## config.mk

```make
export PLATFORM = ihp-sg13g2
export DESIGN_NAME = matrix_frame_ctrl
export DESIGN_NICKNAME = d
export VERILOG_FILES = /design/src/rtl/matrix_frame_ctrl.sv
export SDC_FILE = /design/constraint.sdc
export NUM_CORES = 1
export LEC_CHECK = 0
export BUFFER_PORTS_ARGS = -buffer_cell sg13g2_buf_4
export CELL_PAD_IN_SITES_DETAIL_PLACEMENT = 1
export CELL_PAD_IN_SITES_GLOBAL_PLACEMENT = 2
export CORE_ASPECT_RATIO = 1.25
export CORE_MARGIN = 20
export CORE_UTILIZATION = 44
export CTS_CLUSTER_SIZE = 8
export DETAILED_ROUTE_END_ITERATION = 12
export PLACE_DENSITY = 0.9
export SLEW_MARGIN = 10
export SYNTH_ARGS = -nofsm -noshare
export SYNTH_HDL_FRONTEND = slang
export SYNTH_SLANG_ARGS = --single-unit
```

## constraint.sdc

```tcl
create_clock -name clk -period 2 [get_ports clk]
set_clock_uncertainty 0.05 [all_clocks]
set_input_delay 0 -clock clk [delete_from_list [all_inputs] [get_ports clk]]
set_output_delay 0 -clock clk [all_outputs]
set_load 0.02 [all_outputs]
```

## src/rtl/matrix_frame_ctrl.sv

```systemverilog
// Scan-clock generator and double-buffered frame store for the 8x8 red/green LED matrix.
// Writers fill the back buffer row by row; a commit publishes it to the front buffer at the next frame boundary.
module matrix_frame_ctrl #(
    parameter int CLK_DIV = 50000
) (
    input  logic         clk,
    input  logic         rst_n,
    input  logic         wr_valid,
    output logic         wr_ready,
    input  logic [2:0]   wr_row,
    input  logic [15:0]  wr_data,
    input  logic         commit,
    output logic         busy,
    input  logic         blank,
    output logic         scan_clk,
    output logic         frame_tick,
    output logic [127:0] data_out
);

    localparam int CW = (CLK_DIV > 2) ? $clog2(CLK_DIV) : 1;

    // Handshake: a row write transfers on a rising clk edge where wr_valid && wr_ready;
    // the writer must hold wr_row/wr_data stable while wr_valid is high and wr_ready is low.

    typedef enum logic {
        IDLE      = 1'b0,
        SWAP_PEND = 1'b1
    } state_t;

    state_t         state;
    state_t         state_nx;
    logic [CW-1:0]  cnt;
    logic [2:0]     row_idx;
    logic [127:0]   front;
    logic [127:0]   back;
    logic           cnt_last;
    logic           cnt_half;
    logic           frame_evt;
    logic           wr_accept;
    logic [6:0]     row_base;

    assign cnt_last  = (cnt == CW'(CLK_DIV - 1));
    assign cnt_half  = (cnt == CW'(CLK_DIV / 2 - 1));
    assign frame_evt = cnt_last && (row_idx == 3'd7);
    assign wr_accept = wr_valid && wr_ready;
    // Row 0 is the top row and sits in the most significant 16 bits.
    assign row_base  = {~wr_row, 4'b0000};

    // Scan divider: scan_clk falls mid-period and rises at wrap, advancing the scanned row.
    always_ff @(posedge clk or negedge rst_n) begin
        if (!rst_n) begin
            cnt        <= '0;
            scan_clk   <= 1'b0;
            row_idx    <= 3'd0;
            frame_tick <= 1'b0;
        end else begin
            cnt        <= cnt_last ? '0 : cnt + CW'(1);
            frame_tick <= frame_evt;
            if (cnt_half) begin
                scan_clk <= 1'b0;
            end
            if (cnt_last) begin
                scan_clk <= 1'b1;
                row_idx  <= row_idx + 3'd1;
            end
        end
    end

    always_ff @(posedge clk or negedge rst_n) begin
        if (!rst_n) begin
            state <= IDLE;
        end else begin
            state <= state_nx;
        end
    end

    // A commit seen in the same cycle as a frame event only arms the swap for the following frame.
    always_comb begin
        state_nx = state;
        case (state)
            IDLE:      if (commit)    state_nx = SWAP_PEND;
            SWAP_PEND: if (frame_evt) state_nx = IDLE;
            default:                  state_nx = IDLE;
        endcase
    end

    always_comb begin
        wr_ready = 1'b1;
        busy     = 1'b0;
        if (state == SWAP_PEND) begin
            wr_ready = 1'b0;
            busy     = 1'b1;
        end
    end

    // Back buffer survives the swap so writers can edit incrementally.
    always_ff @(posedge clk or negedge rst_n) begin
        if (!rst_n) begin
            back <= '0;
        end else if (wr_accept) begin
            back[row_base +: 16] <= wr_data;
        end
    end

    always_ff @(posedge clk or negedge rst_n) begin
        if (!rst_n) begin
            front <= '0;
        end else if ((state == SWAP_PEND) && frame_evt) begin
            front <= back;
        end
    end

    always_ff @(posedge clk or negedge rst_n) begin
        if (!rst_n) begin
            data_out <= '0;
        end else begin
            data_out <= blank ? '0 : front;
        end
    end

endmodule
```

# Yosys cells after proc, flatten, opt, wreduce, memory -nomap -nowiden
# Index checks and enable logic that the tools add are counted.
# word_totals
regBits,406
in_bits,24
# op_classes
n_shift,2
addsub,3
n_eq_ne,3
n_mux,10
reduce_logical,4
bitwise,2
# op_table
cell,n
$bwmux W128,1
$mux W128,1
$shift A16 B9 Y128 const A,1
$shiftx A16 B9 Y128,1
$add A16 B1 Y16 const B,1
$eq A16 B15 Y1 const B,1
$eq A16 B16 Y1 const B,1
$mux W16,1
$neg A7 Y9,1
$mux W1,6
$add A3 B1 Y3 const B,1
$eq A3 B3 Y1 const B,1
$logic_and A1 B1 Y1,3
$not A3 Y3,1
$pmux W1 S2,1
$reduce_bool A2 Y1,1
$not A1 Y1,1

# Depth between registers and ports, before layout
# Gate-level depths: netlist of the first run.
# depth
depth_word,4
ltp_mapped,9
depth_no_buf,4

# Worst setup path before layout of the first run
# Ideal clock, no wire load.
# synth_timing
kind,register to register
startpoint,reg cnt[0]
endpoint,reg front[100]
arrival_time_ps,1310
stages_incl_launch_ff,10
synth_period_minus_slack_ps,1481
slack_ps,519
t_required_ps,1828
path_cell_list,dfrbpq_1 > buf_8 > and4_1 > buf_4 > nand4_1 > buf_4 > nor3_2 > buf_16 > buf_16 > mux2_1
# synth_via
elab_chain_len,3
# synth_rtl
item,line_no,rtl
start: declaration,32,logic [CW-1:0] cnt;
start signal: assignment,57,cnt <= cnt_last ? '0 : cnt + CW'(1);
$eq A16 B16 Y1,42,assign cnt_last = (cnt == CW'(CLK_DIV - 1));
$logic_and A1 B1 Y1,44,assign frame_evt = cnt_last && (row_idx == 3'd7);
$logic_and A1 B1 Y1,108,end else if ((state == SWAP_PEND) && frame_evt) begin
end signal: assignment,109,front <= back;
end: declaration,34,logic [127:0] front;
# No other way between the ends.
# A chain may end at the register's enable or synchronous reset.

# Worst setup path after layout of the first run
# layout_timing
startpoint,reg cnt[0]
endpoint,reg front[81]
# The elaborated chain is that of the path after synthesis.

==> results.cfg, run 1 <==
[timing]
finalSetupViolCount = 0
min_period_over_period_pct = 88.3
fmax_mhz = 566
worstMarginPinSlew_ns = 0.384
fin_hold_ws_ns = 0.146
max-slew-margin-rel_pct = 84.7
rsz0062_at_grt = no
hold_viol = 0
tns_ns = 0
drv_fanout = 0
fin_crit_ns = 1.77
slew_violations = 0

[worst_setup_path]
slowest_stage = nand4_1
crit_fanout = 8
start_kind = flop
cpLargestDelayFamily = simple AND/OR/NAND/NOR gates
path_class = reg2reg
cp_num_buf_inv = 3
r2r-start = cnt[0]
r2r-end = front[81]
crit_required_ns = 2.17
critPathMaxStageDelay_ns = 0.28
reg2reg_depth = 7
path_cells = and4_1 > nand4_1 > nor3_2 > buf_8 > buf_2 > buf_1 > mux2_1
reg2reg_slack_ns = 0.23
end_kind = flop
worst-endpoint-arrival_ns = 1.93

[min_path]
min_to = data_out[126]
hp-class = in2reg
hp-start = blank
whs_path_depth = 3

[yosys]
synthCells = 944
synth.avg_cell_area_um2 = 29.3
netlist_area_mm2 = 0.0276
synth_top_area_share_pct = 72.0
syn_nets = 968
synth-seq-cells = 406
ys_seq_area_share_pct = 72.0
synth_largest_area_cell = dfrbpq_1
synth_warnings = 1
synth.area.top_cells = dfrbpq_1, mux2_1, nor2b_1
ys_types = 27

[flow_run]
max_cap_violations = 0

[floorplanning]
core_area_mm2 = 0.0617
fp-row-count = 73
fp.dieArea_mm2 = 0.0846
fp.dieW_um = 264
die_y_um = 320
tap_cells = 0
top_level_ports = 156
initial_core_util_pct = 44.8

[layout]
layout-drive-gt1-share_pct = 19.3
area_growth_pct = 19.6
fin_nets = 1277
antennaDiodeCount = 0
final_core_util_pct = 53.5

[placement]
hpwl_um = 34600
io_buffers = 155
gp_congestion = 0.491

[power_and_ir_drop]
power_per_cell_area_mw_per_mm2 = 543
power_switching_mw = 2.48
p_leak_nw = 1970
vdd_drop_max_uv = 5510
pwr-share-seq_pct = 61.4
netSwitchingFraction_pct = 13.8
clkPwrFrac_pct = 37.0
power.internal_mw = 15.5
combPwrFrac_pct = 1.6

[global_route]
grt_usage_pct = 7.58
grt_pass1_vias = 9114
antenna_found_initial = 0
grt_pass1_wl_um = 72900
overflow = 0
grt_max_degree = 9

[route]
dr.pass1.iters = 4
via_per_inst = 6.38
drt_wl_total_um = 48700
wl_per_cell_um = 38.7
vias = 8017
drc = 0
drt_iter0_drc = 301
ant_nets = 0

[clock_network]
cts_buffers = 60
clockBufferDepth = 3
cts_setup_buffers = 0
clk_latency_ns = 0.34
cts_tree = built
root_buffer = buf_8
clock-sinks = 406
htree_levels = 3
path_clk_slew_ns = 0.03

[status]
outcome = finished clean
-- cell type report --
| class | instances | area, um2 |
|---|---|---|
| fill | 3358 | 28700 |
| timing repair buffer | 317 | 3730 |
| multi-input combinational | 461 | 6630 |
| clock buffer | 65 | 2750 |
| sequential | 406 | 19900 |
| inverter | 7 | 38.1 |
| clock inverter | 1 | 7.26 |
-- worst register-to-register path: cells and delay by family (launching register included) --
family        cells  stage delay [ns]
buf+inv           3             0.48
simple gates      3             0.66
flops             1             0.24
mux               1             0.21
-- state kept, by name, indices dropped and copies added (netlist names) --
| name | flops |
|---|---|
| row_idx | 3 |
| frame_tick | 1 |
| state | 1 |
| scan_clk | 1 |
| back | 128 |
| front | 128 |
| cnt | 16 |
| data_out | 128 |
-- layout by cell type, fill, tap and decap left out, drive strengths merged, types with 7 or more instances in the layout --
cell | netlist | routed
mux2 | 256 | 256
dlygate4sd3 | 0 | 25
nor4 | 7 | 7
nor3 | 8 | 8
buf | 70 | 357
dfrbpq | 406 | 406
nor2b | 131 | 131
nand4 | 8 | 8
xnor2 | 11 | 11
inv | 7 | 8
nand2 | 8 | 8
nor2 | 8 | 8
-- cell families after synthesis --
kind of cell              count (synthesis)  synth area share [%]
and+or+nand+nor                         183                  6.13
muxes                                   256                  16.8
xor gates and xnor gates                 16                 0.840
DFF                                     406                  72.0
buffers and inverters                    77                  4.04
AOI/OAI and AO/OA                         6                 0.223
-- through the flow --
step	cell area, um2	power [mW]	setup slack (ns)	cells
2_1_floorplan	27600	11.2	0.519	944
3_3_place_gp	29900	11.3	0.306	1166
3_5_place_dp	29900	11.4	0.244	1166
4_1_cts	33000	18.0	0.228	1257
5_1_grt	33000	18.3	0.111	1257
6_report	33000	17.9	0.235	1257
-- power by group through the flow --
stage	combinational (mW)	sequential, mW	clock [mW]
after floorplan	0.0499	11.1	0
after global placement	0.244	11.1	0
after detailed placement	0.254	11.1	0
after CTS	0.288	11.0	6.67
after global routing	0.310	11.0	6.96
final	0.281	11.0	6.64
-- synthesized netlist by cell type (all sizes together) --
library cell and count:
nor2 8, nor3 8, and4 2, or2 2, a21o 2, inv 7, xnor2 11, xor2 5
or3 1, nand2 8, nand2b 2, nor4 7, nor2b 131, nand3 6, dfrbpq 406, buf 70
mux2 256, nand4 8, o21ai 1, a21oi 3
-- per-layer routing --
layer   wire (um)  GRT usage [%]
Metal5          0              0
Metal4        192              0
Metal3      20200           11.3
Metal2      28300           19.9
-- repair_timing --
action	in CTS	in global routing
hold endpoints to repair	157	0
setup endpoints to repair	0	0
hold buffers	25	0
resized for setup	0	0
-- how the worst max path moves through the flow --
| stage | cells after the start | slack, ns | endpoint | startpoint |
|---|---|---|---|---|
| 2_1_floorplan | 9 | 0.52 | front[100] | cnt[0] |
| 3_3_place_gp | 7 | 0.31 | front[83] | cnt[3] |
| 3_5_place_dp | 7 | 0.24 | front[40] | cnt[0] |
| 4_1_cts | 5 | 0.23 | back[38] | state |
| 5_1_grt | 7 | 0.11 | front[83] | cnt[0] |
| 6_report | 7 | 0.23 | front[81] | cnt[0] |
(Power assumes the default switching activity.)
==> inputs of run 2 (changes only) <==
Settings changed: CORE_UTILIZATION 44 to 45, CTS_BUF_LIST from default to sg13g2_buf_8, PLACE_DENSITY 0.9 to 0.91.
==> results.cfg, run 2 (synthesis results as in run 1) <==
[status]
outcome = finished clean

[timing]
fmax_mhz = 565
drv_fanout = 0
rsz0062_at_grt = no
fin_crit_ns = 1.77
hold_viol = 0
tns_ns = 0
finalSetupViolCount = 0
slew_violations = 0
worstMarginPinSlew_ns = 0.489
max-slew-margin-rel_pct = 80.5
min_period_over_period_pct = 88.5

[worst_setup_path]
slowest_stage = nand4_1
end_kind = flop
path_cells = and4_1 > nand4_1 > nor3_2 > buf_4 > buf_2 > buf_2 > mux2_1
cp_num_buf_inv = 3
start_kind = flop
crit_required_ns = 2.13
crit_fanout = 8
path_class = reg2reg
critPathMaxStageDelay_ns = 0.28
crit_path_frequent_cell = buf_2
cpLargestDelayFamily = simple AND/OR/NAND/NOR gates
worst-endpoint-arrival_ns = 1.90

[clock_network]
clk_latency_ns = 0.31
cts_buffers = 60
path_clk_slew_ns = 0.03
htree_levels = 3
cts_tree = built
clockBufferDepth = 3
clock-sinks = 406
root_buffer = buf_8
cts_setup_buffers = 0

[route]
metal2Wirelength_um = 26000
drt_wl_total_um = 46000
dr_wl_metal4_um = 56
drt_iter0_drc = 270
wl_per_cell_um = 36.6
wl_metal3_um = 20000
ant_nets = 0
drc = 0
vias = 7798
dr.pass1.iters = 4
via_per_inst = 6.20

[layout]
final_cell_mix = dfrbpq_1, mux2_1, buf_4, nor2b_1, buf_1
multi_input_area_mm2 = 0.00663
regArea_mm2 = 0.0199
area_growth_pct = 15.2
final_common_cell = dfrbpq_1
fin_nets = 1276
fin_cells = 1257
layout-drive-gt1-share_pct = 19.3
nFillCells = 3325
top_regs = back (128), data_out (128), front (128)
antennaDiodeCount = 0

[floorplanning]
core_area_mm2 = 0.0602
tap_cells = 0
fp-row-count = 72
die_y_um = 317
fp.dieW_um = 262
fp.dieArea_mm2 = 0.0830
top_level_ports = 156
initial_core_util_pct = 45.9

[power_and_ir_drop]
p_leak_nw = 1920
power_per_cell_area_mw_per_mm2 = 488
vdd_drop_max_uv = 6090

[min_path]
hp-class = in2reg

[placement]
io_buffers = 155
gp_congestion = 0.502
place_inst = 1166
hpwl_um = 33700

[global_route]
grt_pass1_wl_um = 69100
antenna_found_initial = 0
grt_usage_pct = 7.29
grt_max_degree = 9
overflow = 0
grt_pass1_vias = 8853

[flow_run]
max_cap_violations = 0
-- run 2: final timing paths --
kind	slack, ns	start	depth (start not counted)	end
max in group asynchronous	0.89	rst_n	5	back[89]
worst min-delay path	0.19	blank	3	data_out[0]
worst max register to register	0.23	cnt[1]	7	front[75]
worst max-delay path	0.23	cnt[1]	7	front[75]
worst min register to register	0.22	front[80]	1	data_out[80]
min in group asynchronous	0.38	rst_n	3	front[11]
-- run 2: final cells by class --
cell class                 instances  share of cell area (%)
clock buffer                      65                    4.81
clock inverter                     2                  0.0342
inverter                           7                   0.120
multi-input combinational        461                    20.8
sequential                       406                    62.5
timing repair buffer             316                    11.7
-- run 2: worst min-delay path, delay by kind of cell --
family | cells | cell delay (ns)
buffers and inverters | 2 | 0.48
AND/OR/NAND/NOR | 1 | 0.04
-- run 2: what timing repair did --
item,4_1_cts,5_1_grt
endpoints found under the setup margin,0,0
hold endpoints to repair,142,1
gates resized for setup,0,0
hold buffers,23,1
-- run 2: through the flow --
step / hold WS (ns) / worst slack, ns / power, mW / area (um2) / utilization, %
2_1_floorplan: 0.0470 / 0.519 / 11.2 / 27600 / -
3_5_place_dp: 0.146 / 0.246 / 11.4 / 29900 / 49.7
5_1_grt: 0.191 / 0.0955 / 15.9 / 31800 / 52.9
4_1_cts: 0.00353 / 0.231 / 15.6 / 31800 / 52.9
3_3_place_gp: 0.143 / 0.302 / 11.4 / 29900 / 49.7
6_report: 0.193 / 0.230 / 15.6 / 31800 / 52.9
-- run 2: routing by layer --
layer | up-vias | global-route usage (%) | part of all wire, %
Metal5 | - | 0 | 0
Metal4 | 0 | 0 | 0.12
Metal3 | 10 | 11.5 | 43
Metal2 | 3643 | 18.3 | 56
Metal1 | 4145 | - | -
-- run 2: report_power, final --
part           switching (mW)  total [mW]  internal [mW]
Sequential            0.00711        11.0           11.0
Combinational           0.193       0.278         0.0842
Clock                    1.89        4.28           2.39
==> inputs of run 3 (changes only) <==
Settings changed: SETUP_SLACK_MARGIN from default to 0.5.
Clock period 2 ns to 1.85 ns, I/O delays scaled along.
==> results.cfg, run 3 (synthesis results as in run 1) <==
[status]
outcome = finished clean

[worst_setup_path]
slowest_stage = dfrbpq_2
cp_num_buf_inv = 2
start_kind = flop
critical_path.startpoint = cnt[0]
reg2reg_slack_ns = 0.44
r2r-start = cnt[0]
path_class = reg2reg
worst-endpoint-arrival_ns = 1.55
end_kind = flop
crit_required_ns = 1.99
critPathMaxStageDelay_ns = 0.20
crit_fanout = 8
cpLargestDelayFamily = simple AND/OR/NAND/NOR gates
path_depth = 6
r2r-end = front[18]
reg2reg_depth = 6
critPathCapture = front[18]
path_cells = and4_2 > nand4_1 > nor3_2 > buf_2 > buf_4 > mux2_1

[floorplanning]
tap_cells = 0
die_y_um = 317
fp-row-count = 72
initial_core_util_pct = 45.9
fp.dieW_um = 262
top_level_ports = 156
fp.dieArea_mm2 = 0.0830
core_area_mm2 = 0.0602

[layout]
antennaDiodeCount = 0
layout-drive-gt1-share_pct = 23.2
final_cell_mix = dfrbpq_1, mux2_1, buf_4, nor2b_1, buf_1
top_regs = back (128), data_out (128), front (128)
final_common_cell = dfrbpq_1
area_growth_pct = 19.1
fin_nets = 1301

[flow_run]
max_cap_violations = 0

[clock_network]
htree_levels = 3
clk_latency_ns = 0.31
clock-sinks = 406
root_buffer = buf_8
clockBufferDepth = 3
cts_buffers = 60
path_clk_slew_ns = 0.03
cts_tree = built

[global_route]
grt_usage_pct = 7.67
metal3_usage_pct = 11.2
metal4_usage_pct = 0.0103
overflow = 0
grt_use_metal2_pct = 20.4
grt_pass1_vias = 8958
antenna_found_initial = 0
grt_max_degree = 9
grt_pass1_wl_um = 72700
busiest_layer = Metal2

[route]
via_per_inst = 6.36
dr.pass1.iters = 4
ant_nets = 0
metal2Wirelength_um = 29400
vias = 8150
drc = 0
wl_metal3_um = 20300
dr_wl_metal4_um = 474
drt_iter0_drc = 273
wl_per_cell_um = 39.2
drt_wl_total_um = 50200

[power_and_ir_drop]
power_mw = 16.8
p_leak_nw = 1870
power_per_cell_area_mw_per_mm2 = 512
vdd_drop_max_uv = 7050

[placement]
io_buffers = 155
hpwl_um = 35100
gp_congestion = 0.501

[min_path]
hp-class = in2async

[timing]
fin_crit_ns = 1.41
min_period_over_period_pct = 76.0
slew_violations = 0
max-slew-margin-rel_pct = 88.9
fmax_mhz = 711
tns_ns = 0
hold_viol = 0
rsz0062_at_grt = yes
worstMarginPinSlew_ns = 0.278
drv_fanout = 0
finalSetupViolCount = 0
## run 3: changes by cell type in the layout (fill, tap and decap cells not counted), sizes merged
| cell | delta |
|---|---|
| buf | +27 |
| dlygate4sd3 | -2 |
| inv | -1 |
## run 3: worst min path at each step
stage                        end  slack [ns]
floorplan                back[0]        0.05
detailed placement  data_out[17]        0.12
global route             back[1]       0.004
finish                   back[1]        0.04
global placement    data_out[17]        0.12
CTS                     back[21]       -0.12
## run 3: worst register-to-register path: stages (launching register included)
cell and delay, ns:
dfrbpq_2 0.20, and4_2 0.19, nand4_1 0.15, nor3_2 0.19, buf_2 0.18, buf_4 0.16
mux2_1 0.17
## run 3: final cells by class
type / count / area (um2)
fillers: 3299 / 27300
flip-flops and latches: 406 / 19900
multi-input cells: 461 / 6720
repair buffers: 341 / 4710
clock buffers: 65 / 1530
inverters: 7 / 39.9
clock inverters: 1 / 7.26
## run 3: where the power goes
part           switching [mW]  internal [mW]
clock network            2.06           2.58
registers             0.00847           11.9
logic                   0.214         0.0943
total                    2.28           14.6
## run 3: what timing repair did
action | CTS | global route
hold buffers | 21 | 1
resized for setup | 85 | 19
pin swaps | 5 | 3
setup endpoints to repair | 225 | 198
endpoints found under the hold margin | 137 | 8
setup buffers | 16 | 10
## run 3: layer usage
layer / up-vias / share of wire [%]
Metal5: - / 0
Metal4: 0 / 0.94
Metal3: 49 / 40
Metal2: 3906 / 59
Metal1: 4195 / -
## run 3: metrics by stage
| stage | hold slack [ns] | worst slack (ns) | instances | area [um2] | util (%) |
|---|---|---|---|---|---|
| floorplan | 0.0470 | 0.400 | 944 | 27600 | - |
| global placement | 0.116 | 0.278 | 1167 | 29900 | 49.7 |
| detailed placement | 0.116 | 0.208 | 1167 | 29900 | 49.7 |
| CTS | -0.117 | 0.458 | 1270 | 32600 | 54.1 |
| global route | 0.00423 | 0.376 | 1281 | 32900 | 54.7 |
| finish | 0.0358 | 0.444 | 1281 | 32900 | 54.7 |
